File: config.mk
export PLATFORM = asap7
export DESIGN_NAME = sifh_peak_reader
export DESIGN_NICKNAME = d
export VERILOG_FILES = /design/src/rtl/sifh_peak_reader.sv
export SDC_FILE = /design/constraint.sdc
export NUM_CORES = 1
export LEC_CHECK = 0
export BUFFER_PORTS_ARGS = -buffer_cell BUFx2_ASAP7_75t_R
export CORE_AREA = 1 1 9.6 9.8
export CORNER = BC
export DETAILED_ROUTE_END_ITERATION = 8
export DIE_AREA = 0 0 10.6 10.8
export PLACE_DENSITY = 0.82
export SLEW_MARGIN = 20
export SYNTH_ARGS = -nofsm -noshare
export SYNTH_HDL_FRONTEND = slang
export SYNTH_SLANG_ARGS = --single-unit
File: constraint.sdc
# times in ps, capacitances in fF
create_clock -name clk -period 620 [get_ports clk]
set_clock_uncertainty 10 [all_clocks]
set_input_delay 31 -clock clk [delete_from_list [all_inputs] [get_ports clk]]
set_output_delay 31 -clock clk [all_outputs]
set_load 1 [all_outputs]
File: src/rtl/sifh_peak_reader.sv
// Histogram RAM readout: sweeps every bin of every pixel, reports each pixel's
// peak bin and count, and clears every bin read so the RAM is empty again.
module sifh_peak_reader #(
  parameter int NB                = 6,
  parameter int PEAK_MAX          = 8,
  parameter int BIN_NUM_PER_HIS   = 16,
  parameter int PIXEL_NUM_PER_RAM = 4,
  parameter int BW                = 4,
  parameter int PW                = 2
) (
  input  logic                clk,
  input  logic                res,
  input  logic                start,
  input  logic [PEAK_MAX-1:0] counts,
  output logic [NB-1:0]       raddr,
  output logic                rEnable,
  output logic                readFlag,
  output logic [NB-1:0]       waddr,
  output logic                wEnable,
  output logic                writeFlag,
  output logic [PEAK_MAX-1:0] newCounts,
  output logic                busy,
  output logic                peak_valid,
  output logic [PW-1:0]       peak_pixel,
  output logic [BW-1:0]       peak_bin,
  output logic [PEAK_MAX-1:0] peak_count,
  output logic                done
);

  localparam logic [NB-1:0] LAST_ADDR = NB'(BIN_NUM_PER_HIS * PIXEL_NUM_PER_RAM - 1);
  localparam logic [BW-1:0] LAST_BIN  = BW'(BIN_NUM_PER_HIS - 1);

  typedef enum logic [1:0] {IDLE, SWEEP, FLUSH, DONE} state_t;

  state_t              state_q, state_d;
  logic [NB-1:0]       a_q, a_d;
  logic [BW-1:0]       b_q, b_d;
  logic [PW-1:0]       p_q, p_d;
  logic                vld_p1_q, vld_p1_d;
  logic [NB-1:0]       a_p1_q, a_p1_d;
  logic [BW-1:0]       b_p1_q, b_p1_d;
  logic [PW-1:0]       p_p1_q, p_p1_d;
  logic [PEAK_MAX-1:0] max_q, max_d;
  logic [BW-1:0]       maxbin_q, maxbin_d;
  logic                peak_valid_q, peak_valid_d;
  logic [PW-1:0]       peak_pixel_q, peak_pixel_d;
  logic [BW-1:0]       peak_bin_q, peak_bin_d;
  logic [PEAK_MAX-1:0] peak_count_q, peak_count_d;
  logic [PEAK_MAX-1:0] cur_max;
  logic [BW-1:0]       cur_bin;

  always_ff @(posedge clk or posedge res) begin
    if (res) begin
      state_q      <= IDLE;
      a_q          <= '0;
      b_q          <= '0;
      p_q          <= '0;
      vld_p1_q     <= 1'b0;
      a_p1_q       <= '0;
      b_p1_q       <= '0;
      p_p1_q       <= '0;
      max_q        <= '0;
      maxbin_q     <= '0;
      peak_valid_q <= 1'b0;
      peak_pixel_q <= '0;
      peak_bin_q   <= '0;
      peak_count_q <= '0;
    end else begin
      state_q      <= state_d;
      a_q          <= a_d;
      b_q          <= b_d;
      p_q          <= p_d;
      vld_p1_q     <= vld_p1_d;
      a_p1_q       <= a_p1_d;
      b_p1_q       <= b_p1_d;
      p_p1_q       <= p_p1_d;
      max_q        <= max_d;
      maxbin_q     <= maxbin_d;
      peak_valid_q <= peak_valid_d;
      peak_pixel_q <= peak_pixel_d;
      peak_bin_q   <= peak_bin_d;
      peak_count_q <= peak_count_d;
    end
  end

  // Compare stage: bin 0 seeds the running max; strict > keeps the lowest bin on ties.
  always_comb begin
    cur_max = max_q;
    cur_bin = maxbin_q;
    if (b_p1_q == '0) begin
      cur_max = counts;
      cur_bin = '0;
    end else if (counts > max_q) begin
      cur_max = counts;
      cur_bin = b_p1_q;
    end
  end

  always_comb begin
    state_d      = state_q;
    a_d          = a_q;
    b_d          = b_q;
    p_d          = p_q;
    vld_p1_d     = 1'b0;
    a_p1_d       = a_p1_q;
    b_p1_d       = b_p1_q;
    p_p1_d       = p_p1_q;
    max_d        = max_q;
    maxbin_d     = maxbin_q;
    peak_valid_d = 1'b0;
    peak_pixel_d = peak_pixel_q;
    peak_bin_d   = peak_bin_q;
    peak_count_d = peak_count_q;

    unique case (state_q)
      IDLE: begin
        if (start) begin
          state_d = SWEEP;
          a_d     = '0;
          b_d     = '0;
          p_d     = '0;
        end
      end
      SWEEP: begin
        vld_p1_d = 1'b1;
        a_p1_d   = a_q;
        b_p1_d   = b_q;
        p_p1_d   = p_q;
        a_d      = a_q + NB'(1);
        if (b_q == LAST_BIN) begin
          b_d = '0;
          p_d = p_q + PW'(1);
        end else begin
          b_d = b_q + BW'(1);
        end
        if (a_q == LAST_ADDR) state_d = FLUSH;
      end
      FLUSH:   state_d = DONE;
      DONE:    state_d = IDLE;
      default: state_d = IDLE;
    endcase

    if (vld_p1_q) begin
      max_d    = cur_max;
      maxbin_d = cur_bin;
      if (b_p1_q == LAST_BIN) begin
        peak_valid_d = 1'b1;
        peak_pixel_d = p_p1_q;
        peak_bin_d   = cur_bin;
        peak_count_d = cur_max;
      end
    end
  end

  // Reads issue from the live counter; the clear write trails by one cycle on the delayed address.
  assign rEnable    = (state_q == SWEEP);
  assign readFlag   = rEnable;
  assign raddr      = rEnable ? a_q : '0;
  assign wEnable    = vld_p1_q;
  assign writeFlag  = vld_p1_q;
  assign waddr      = vld_p1_q ? a_p1_q : '0;
  assign newCounts  = '0;
  assign busy       = (state_q != IDLE);
  assign done       = (state_q == DONE);
  assign peak_valid = peak_valid_q;
  assign peak_pixel = peak_pixel_q;
  assign peak_bin   = peak_bin_q;
  assign peak_count = peak_count_q;

endmodule

# Word level (Yosys, flattened, before mapping)
# Cells that the tools add are included.
# totals
register_bits,54
out_inout_bits,41
elab_cells,55
# op_classes
addsub,3
n_lt_le_gt_ge,1
eq_ne,9
mux,20
n_reduce_logical,8
# op_table
operator,count
$mux 6,3
$mux 4,4
$mux 8,2
$pmux 6 s2,1
$eq 4x4->1 const B,2
$gt 8x8->1,1
$mux 2,4
$pmux 2 s4,1
$pmux 4 s2,1
$add 6x1->6 const B,1
$eq 6x6->1 const B,1
$reduce_and 2->1,3
$add 4x1->4 const B,1
$eq 2x2->1 const B,2
$logic_not 4->1,1
$ne 2x1->1 const B,2
$pmux 2 s2,1
$reduce_bool 2->1,2
$mux 1,3
$reduce_and 3->1,1
$add 2x1->2 const B,1
$eq 2x1->1 const B,1
$logic_not 2->1,1
$ne 2x2->1 const B,1

# Depth between registers and ports, before layout
# Gate-level depths: netlist of the first run.
# logic_depth
word_depth,3
ltp_mapped,8
ltp_nobuf,6

# Least setup slack after synthesis of the first run
# No wires, ideal clock.
# synth_path
kind,register to register
start,register max_q[7]
end,register max_q[1]
setup_ps,14.6
t_arrival_ps,199.4
setup_slack_ps,395.9
stages_incl_launch_ff,8
n_path_buf,2
path_cell_list,DFFASRHQNx1 -> XOR2x1 -> AND5x2 -> AND4x1 -> AO221x1 -> BUFx6f -> BUFx12f -> OA21x2
# synth_between
elab_chain_cells,3
# synth_lines
item,line_no,rtl
start: declaration,43,"logic [PEAK_MAX-1:0] max_q, max_d;"
start signal: assignment,77,max_q <= max_d;
$gt 8x8->1,93,end else if (counts > max_q) begin
$mux 8,93,
$mux 8,90,if (b_p1_q == '0) begin
# No other way between the ends.
# A chain may end at the register's enable or synchronous reset.

# Worst setup path after layout of the first run
# layout_path
start,register state_q[0]
end,output port readFlag
# layout_between
elab_chain_cells,1
# layout_lines
item,line_no,rtl
start: declaration,35,"state_t state_q, state_d;"
start signal: assignment,69,state_q <= state_d;
$eq 2x1->1,156,assign rEnable = (state_q == SWEEP);
end: declaration,17,"output logic readFlag,"
# No other way between the ends.

==> results of run 1 <==
registers in the layout, indices dropped and copies added (netlist names):
| name | flops |
|---|---|
| peak_pixel | 2 |
| peak_bin | 4 |
| wEnable | 1 |
| a_q | 6 |
| maxbin_q | 4 |
| b_q | 4 |
| b_p1_q | 4 |
| max_q | 8 |
| p_q | 2 |
| peak_valid | 1 |
| a_p1_q | 6 |
| state_q | 2 |
| peak_count | 8 |
| p_p1_q | 2 |
per-stage QoR:
step	utilization	cells	instance area, um2
2_1_floorplan	-	344	45.2
4_1_cts	0.668	442	49.2
6_report	0.668	442	49.2
3_3_place_gp	0.653	427	48.1
5_1_grt	0.668	442	49.2
3_5_place_dp	0.653	427	48.1
power groups by stage:
stage | registers [mW] | clock network (mW) | logic, mW
floorplan | 0.278 | 0 | 0.258
global placement | 0.287 | 0 | 0.286
detailed placement | 0.288 | 0 | 0.289
CTS | 0.284 | 0.0542 | 0.291
global route | 0.289 | 0.0574 | 0.305
finish | 0.284 | 0.0530 | 0.290
critical path, delay by kind of cell (launching register included):
kind,cells,cell delay [ps]
buffers and inverters,3,132
AND/OR/NAND/NOR,1,97
flip-flops,1,58
cell families after synthesis:
family | count (synthesis) | synth area share
compound gates | 77 | 0.220
xor+xnor | 6 | 0.0233
fa+ha+maj | 1 | 0.00308
buf+inv | 56 | 0.0828
flops | 54 | 0.481
other cells | 2 | 0.00205
simple gates | 88 | 0.188
cells in the mapped netlist:
library cell	n	share of area
OAI22x1	2	0.0068
AO22x2	1	0.0034
BUFx6f	2	0.0068
NAND2x1	18	0.037
BUFx3	1	0.0021
AOI21x1	15	0.041
TIELOx1	1	0.0010
INVx1	31	0.032
BUFx2	21	0.036
NOR2x2	1	0.0034
AO21x1	13	0.027
AND2x2	1	0.0021
OA21x2	21	0.050
AO22x1	2	0.0062
NOR2x1	21	0.043
DFFASRHQNx1	54	0.48
OR4x1	1	0.0024
AO211x2	1	0.0055
OR2x2	12	0.025
OR3x1	4	0.0082
AO21x2	1	0.0024
AO221x1	1	0.0034
AND3x1	26	0.053
MAJx2	1	0.0031
AOI221x1	8	0.038
BUFx12f	1	0.0062
XOR2x2	4	0.015
AND5x2	1	0.0068
AOI211x1	1	0.0041
TIEHIx1	1	0.0010
XOR2x1	2	0.0082
AO32x1	3	0.0082
OAI21x1	5	0.014
OA211x2	1	0.0027
AND4x1	3	0.0072
AOI22x1	2	0.0068
cell type report:
| type | count | area, um2 | area share |
|---|---|---|---|
| flip-flops and latches | 54 | 20.5 | 0.416 |
| multi-input cells | 172 | 18.5 | 0.376 |
| repair buffers | 52 | 3.81 | 0.0773 |
| tie cells | 62 | 2.71 | 0.0551 |
| well taps | 64 | 1.87 | 0.0379 |
| inverters | 31 | 1.36 | 0.0275 |
| clock buffers | 7 | 0.510 | 0.0104 |
what timing repair did:
item / 4_1_cts / 5_1_grt
endpoints found under the hold margin: 16 / 0
hold buffers: 8 / 0
setup buffers: 0 / 0
layer usage:
layer  part of all wire  up-vias  GRT usage  wire, um
M7                    0        -          0         0
M6                    0        0          0         0
M5                0.042        0     0.0268        30
M4                 0.11       39     0.0246        77
M3                 0.50      177      0.160       361
M2                 0.34     1528      0.180       247
M1                    -     1069          -         -
final timing paths:
path | from | end | slack (ps) | depth (start not counted)
max | state_q[0] | readFlag | 248 | 4
min | start | state_q[0] | 5 | 3
max reg2reg | state_q[0] | p_q[1] | 284 | 6
min reg2reg | maxbin_q[1] | maxbin_q[1] | 28 | 1
max in group asynchronous | res | b_p1_q[3] | 557 | 3
min in group asynchronous | res | peak_pixel[0] | 10 | 3
layout by cell type (no fill, tap or decap), drive strengths merged, types with 8 or more instances in the layout:
master and instances:
OA21 21, NOR2 22, TIELO 8, TIEHI 54, AOI221 8, AOI21 15
AND3 26, AO21 14, BUF 59, DFFASRHQN 54, NAND2 18, OR2 12
INV 31
==> metrics.cfg, run 1 <==
[clocking]
cts_tree = built
cts_resized = 0
numCtsBuffers = 5
root_buffer = BUFx2
cts.sinks = 54
cts_buffer_depth = 2
clock_latency_ps = 42
htreeDepth = 2
clk_pin_slew_ps = 32

[route]
vias = 2813
viasPerCell = 6.36
wl_per_cell_um = 1.62
firstDrtPassIters = 4
drt_wl_total_um = 716
drcViolationCount = 0
ant_nets = 0
drt_iter0_drc = 94

[global_route]
grtUsageTotal = 0.0796
grt_max_degree = 55
grt_overflow = 0
grt_pass1_wl_mm = 1.17
grt_pass1_vias = 2546

[sta]
setup_slack_ps = 248
report.final.setup_viol = 0
slew-limit-headroom = 0.458
post-route-period-util = 0.600
clock.fmax_mhz = 2690
tightest_slew_ps = 174
drv_slew = 0
whs_ps = 5.13
rsz0062_at_grt = no
finalSetupTns_ps = 0
hold_violations = 0
fin_crit_ps = 372

[power]
power.total_uw = 627
power.density_nw_per_um2 = 12700
p_int_uw = 383
peakVddDrop_uv = 2750
power_frac_seq = 0.453
p_leak_nw = 21.8
p_sw_frac = 0.389
comb_power_share = 0.462
clkPwrFrac = 0.085
power.switching_uw = 244

[die]
rows = 32
die_width_um = 10.6
design.core.area_um2 = 73.7
dieArea_um2 = 114
io_pins = 52
fp.dieH_um = 10.8
start_util = 0.578

[placement]
gp_congestion = 0.546
io_buffer_count = 43
dp_hpwl_um = 519
dp_slack_ps = 288

[layout]
area_growth_pct = 15.6
nets = 389
nFillCells = 410
antenna_cells = 0
drive_gt1_frac = 0.275

[synth]
syn_area_um2 = 42.6
ys_ff_latch = 54
seq_area_frac_synth = 0.481
synth.distinct_cells = 36
syn_avg_cell_area_um2 = 0.150
ys_warn_count = 1
synthesis.instances = 284

[flow_run]
max-cap-violations = 0

[setup_path]
critPathCaptureType = output port
crit_path_cell_trace = INVx1 -> NAND2x1 -> INVx1 -> BUFx2
critPathKind = flip-flop to output port
crit_slowest_cell = NAND2x1
cp_common_cell = INVx1
crit_fanout = 22
worstPathRequired_ps = 579
cp.arrival_ps = 331
startpoint_type = flip-flop
cpPeakStageDelay_ps = 97

[run_status]
outcome = completed

[hold_path]
hold_path.class = input pin to flip-flop

(Power assumes the default switching activity.)
==> inputs of run 2 (changes only) <==
- CORE_AREA: 1 1 9.6 9.8 -> 1 1 9.8 10
- DIE_AREA: 0 0 10.6 10.8 -> 0 0 10.8 11
- PLACE_DENSITY: 0.82 -> 0.79
- clock period: 620 -> 375 ps (I/O delays scaled with it)
==> run 2 against run 1 <==
Against the previous run:
- non-clock buffer count grew 12
- sequential cell count is the same
- critical path depth is the same
- via count is 4.0% higher
- sequential power up 66%
- routed wire length up 8.4%
- first-iteration DRC count decreased by 34%
- clock power up 120%
- critical endpoint is now peak_count[2]
==> metrics.cfg, run 2 (synthesis results as in run 1) <==
[sta]
whs_ps = 2.63  ; -2.50 ps
post-route-period-util = 0.710
finalSetupTns_ps = 0  ; unchanged
clock.fmax_mhz = 3760
rsz0062_at_grt = no
hold_violations = 0  ; unchanged
report.final.setup_viol = 0  ; unchanged
slew-limit-headroom = 0.438  ; -0.0192
drv_slew = 0  ; unchanged
fin_crit_ps = 266
setup_slack_ps = 109  ; -139 ps
tightest_slew_ps = 180  ; +6.15 ps

[setup_path]
crit_path_cell_trace = OR2x2 -> INVx1 -> AND3x1 -> AOI221x1
timing.rr.end = peak_count[2]
crit_buf_inv = 1  ; -2
cpPeakStageDelay_ps = 81  ; -16 ps
critPathCaptureType = flip-flop
endpoint = peak_count[2]
worstPathRequired_ps = 395  ; -184 ps
startpoint = wEnable
reg2regPathDepth = 4  ; -2
cp.depth = 4  ; unchanged
reg2reg_setup_slack_ps = 109  ; -175 ps
crit_slowest_cell = DFFASRHQNx1
crit_fanout = 23  ; +4.5%
crit-reg2reg-launch = wEnable
startpoint_type = flip-flop
critPathKind = flip-flop to flip-flop
cp.arrival_ps = 286  ; -45 ps
critPathTopFamily = simple AND/OR/NAND/NOR gates

[route]
vias = 2925  ; +4.0%
drcViolationCount = 0  ; unchanged
viasPerCell = 6.40  ; +0.57%
wl_per_cell_um = 1.70  ; +4.8%
firstDrtPassIters = 4  ; unchanged
drt_iter0_drc = 62  ; -34%
ant_nets = 0  ; unchanged
drt_wl_total_um = 776  ; +8.4%

[clocking]
clock_latency_ps = 43  ; about the same
numCtsBuffers = 5  ; unchanged
cts_buffer_depth = 2  ; unchanged
clk_pin_slew_ps = 34  ; +2 ps
cts.sinks = 54  ; unchanged
cts_tree = built
htreeDepth = 2  ; unchanged
root_buffer = BUFx2

[power]
p_leak_nw = 22.8  ; +4.8%
power.density_nw_per_um2 = 21200  ; +66%
power.total_mw = 1.07  ; +71%
peakVddDrop_uv = 4640  ; +69%

[placement]
io_buffer_count = 43  ; unchanged
dp_slack_ps = 116  ; -172 ps
dp_hpwl_um = 560  ; +7.7%
gp_congestion = 0.537  ; -1.5%
placed_cells = 432  ; +1.2%

[layout]
layout_common_cells = BUFx2 (65), DFFASRHQNx1 (54), TIEHIx1 (54)
antenna_cells = 0  ; unchanged
final_cells = 457  ; +3.4%
area_growth_pct = 18.6
drive_gt1_frac = 0.299  ; +0.0241
nets = 401  ; +3.1%
nFillCells = 425  ; +3.7%
mostFrequentLayoutCell = BUFx2

[die]
start_util = 0.546  ; -0.0313
dieArea_um2 = 119  ; +3.8%
fp.dieH_um = 11  ; +1.9%
rows = 33  ; +3.1%
design.core.area_um2 = 77.9  ; +5.7%
die_width_um = 10.8  ; +1.9%
io_pins = 52  ; unchanged

[global_route]
grt_max_degree = 30  ; -45%
grt_overflow = 0  ; unchanged
grt_pass1_wl_mm = 1.27  ; +8.1%
grt_pass1_vias = 2712  ; +6.5%
grtUsageTotal = 0.0818  ; +0.00227

[run_status]
outcome = completed

[flow_run]
max-cap-violations = 0  ; unchanged

[hold_path]
hold_path.class = input pin to flip-flop

[run 2: per-layer routing]
metal  wire (um)  up-vias  GRT usage
M1             -     1093          -
M2           260     1600      0.179
M3           408      201      0.171
M4            83       31     0.0280
M5            24        0     0.0217
M6             0        0          0
M7             0        -          0
[run 2: what timing repair did]
action / in CTS / in global routing
endpoints found under the hold margin: 17 / 0
hold buffers: 17 / 0
setup buffers: 0 / 0
gates resized for setup: 0 / 0
[run 2: worst register-to-register path, delay by kind of cell, from the launching register on]
kind,cells,stage delay [ps]
simple gates,2,88
flops,1,81
buf+inv,1,65
compound gates,1,11
[run 2: layout make-up]
type | count | area [um2] | area share
tie cells | 62 | 2.71 | 0.0537
clock inverters | 1 | 0.102 | 0.00202
inverters | 31 | 1.36 | 0.0268
well taps | 66 | 1.92 | 0.0381
flip-flops and latches | 54 | 20.5 | 0.405
clock buffers | 7 | 0.714 | 0.0141
multi-input cells | 172 | 18.5 | 0.366
repair buffers | 64 | 4.72 | 0.0935
[run 2: worst min-delay path by stage]
stage | from | end | cells after the start
2_1_floorplan | counts[0] | max_q[0] | 1
3_3_place_gp | maxbin_q[0] | maxbin_q[0] | 1
3_5_place_dp | maxbin_q[1] | maxbin_q[1] | 1
4_1_cts | start | state_q[0] | 4
5_1_grt | start | state_q[0] | 4
6_report | start | state_q[0] | 4
[run 2: per-stage QoR]
stage | instance area (um2) | utilization
3_5_place_dp | 48.4 | 0.622
6_report | 50.5 | 0.648
4_1_cts | 50.5 | 0.648
2_1_floorplan | 45.2 | -
5_1_grt | 50.5 | 0.648
3_3_place_gp | 48.4 | 0.622
[run 2: power by group]
| group | total, mW | switching (mW) | internal [mW] |
|---|---|---|---|
| Clock | 0.114 | 0.0689 | 0.0450 |
| Sequential | 0.471 | 0.109 | 0.362 |
| Combinational | 0.485 | 0.236 | 0.248 |
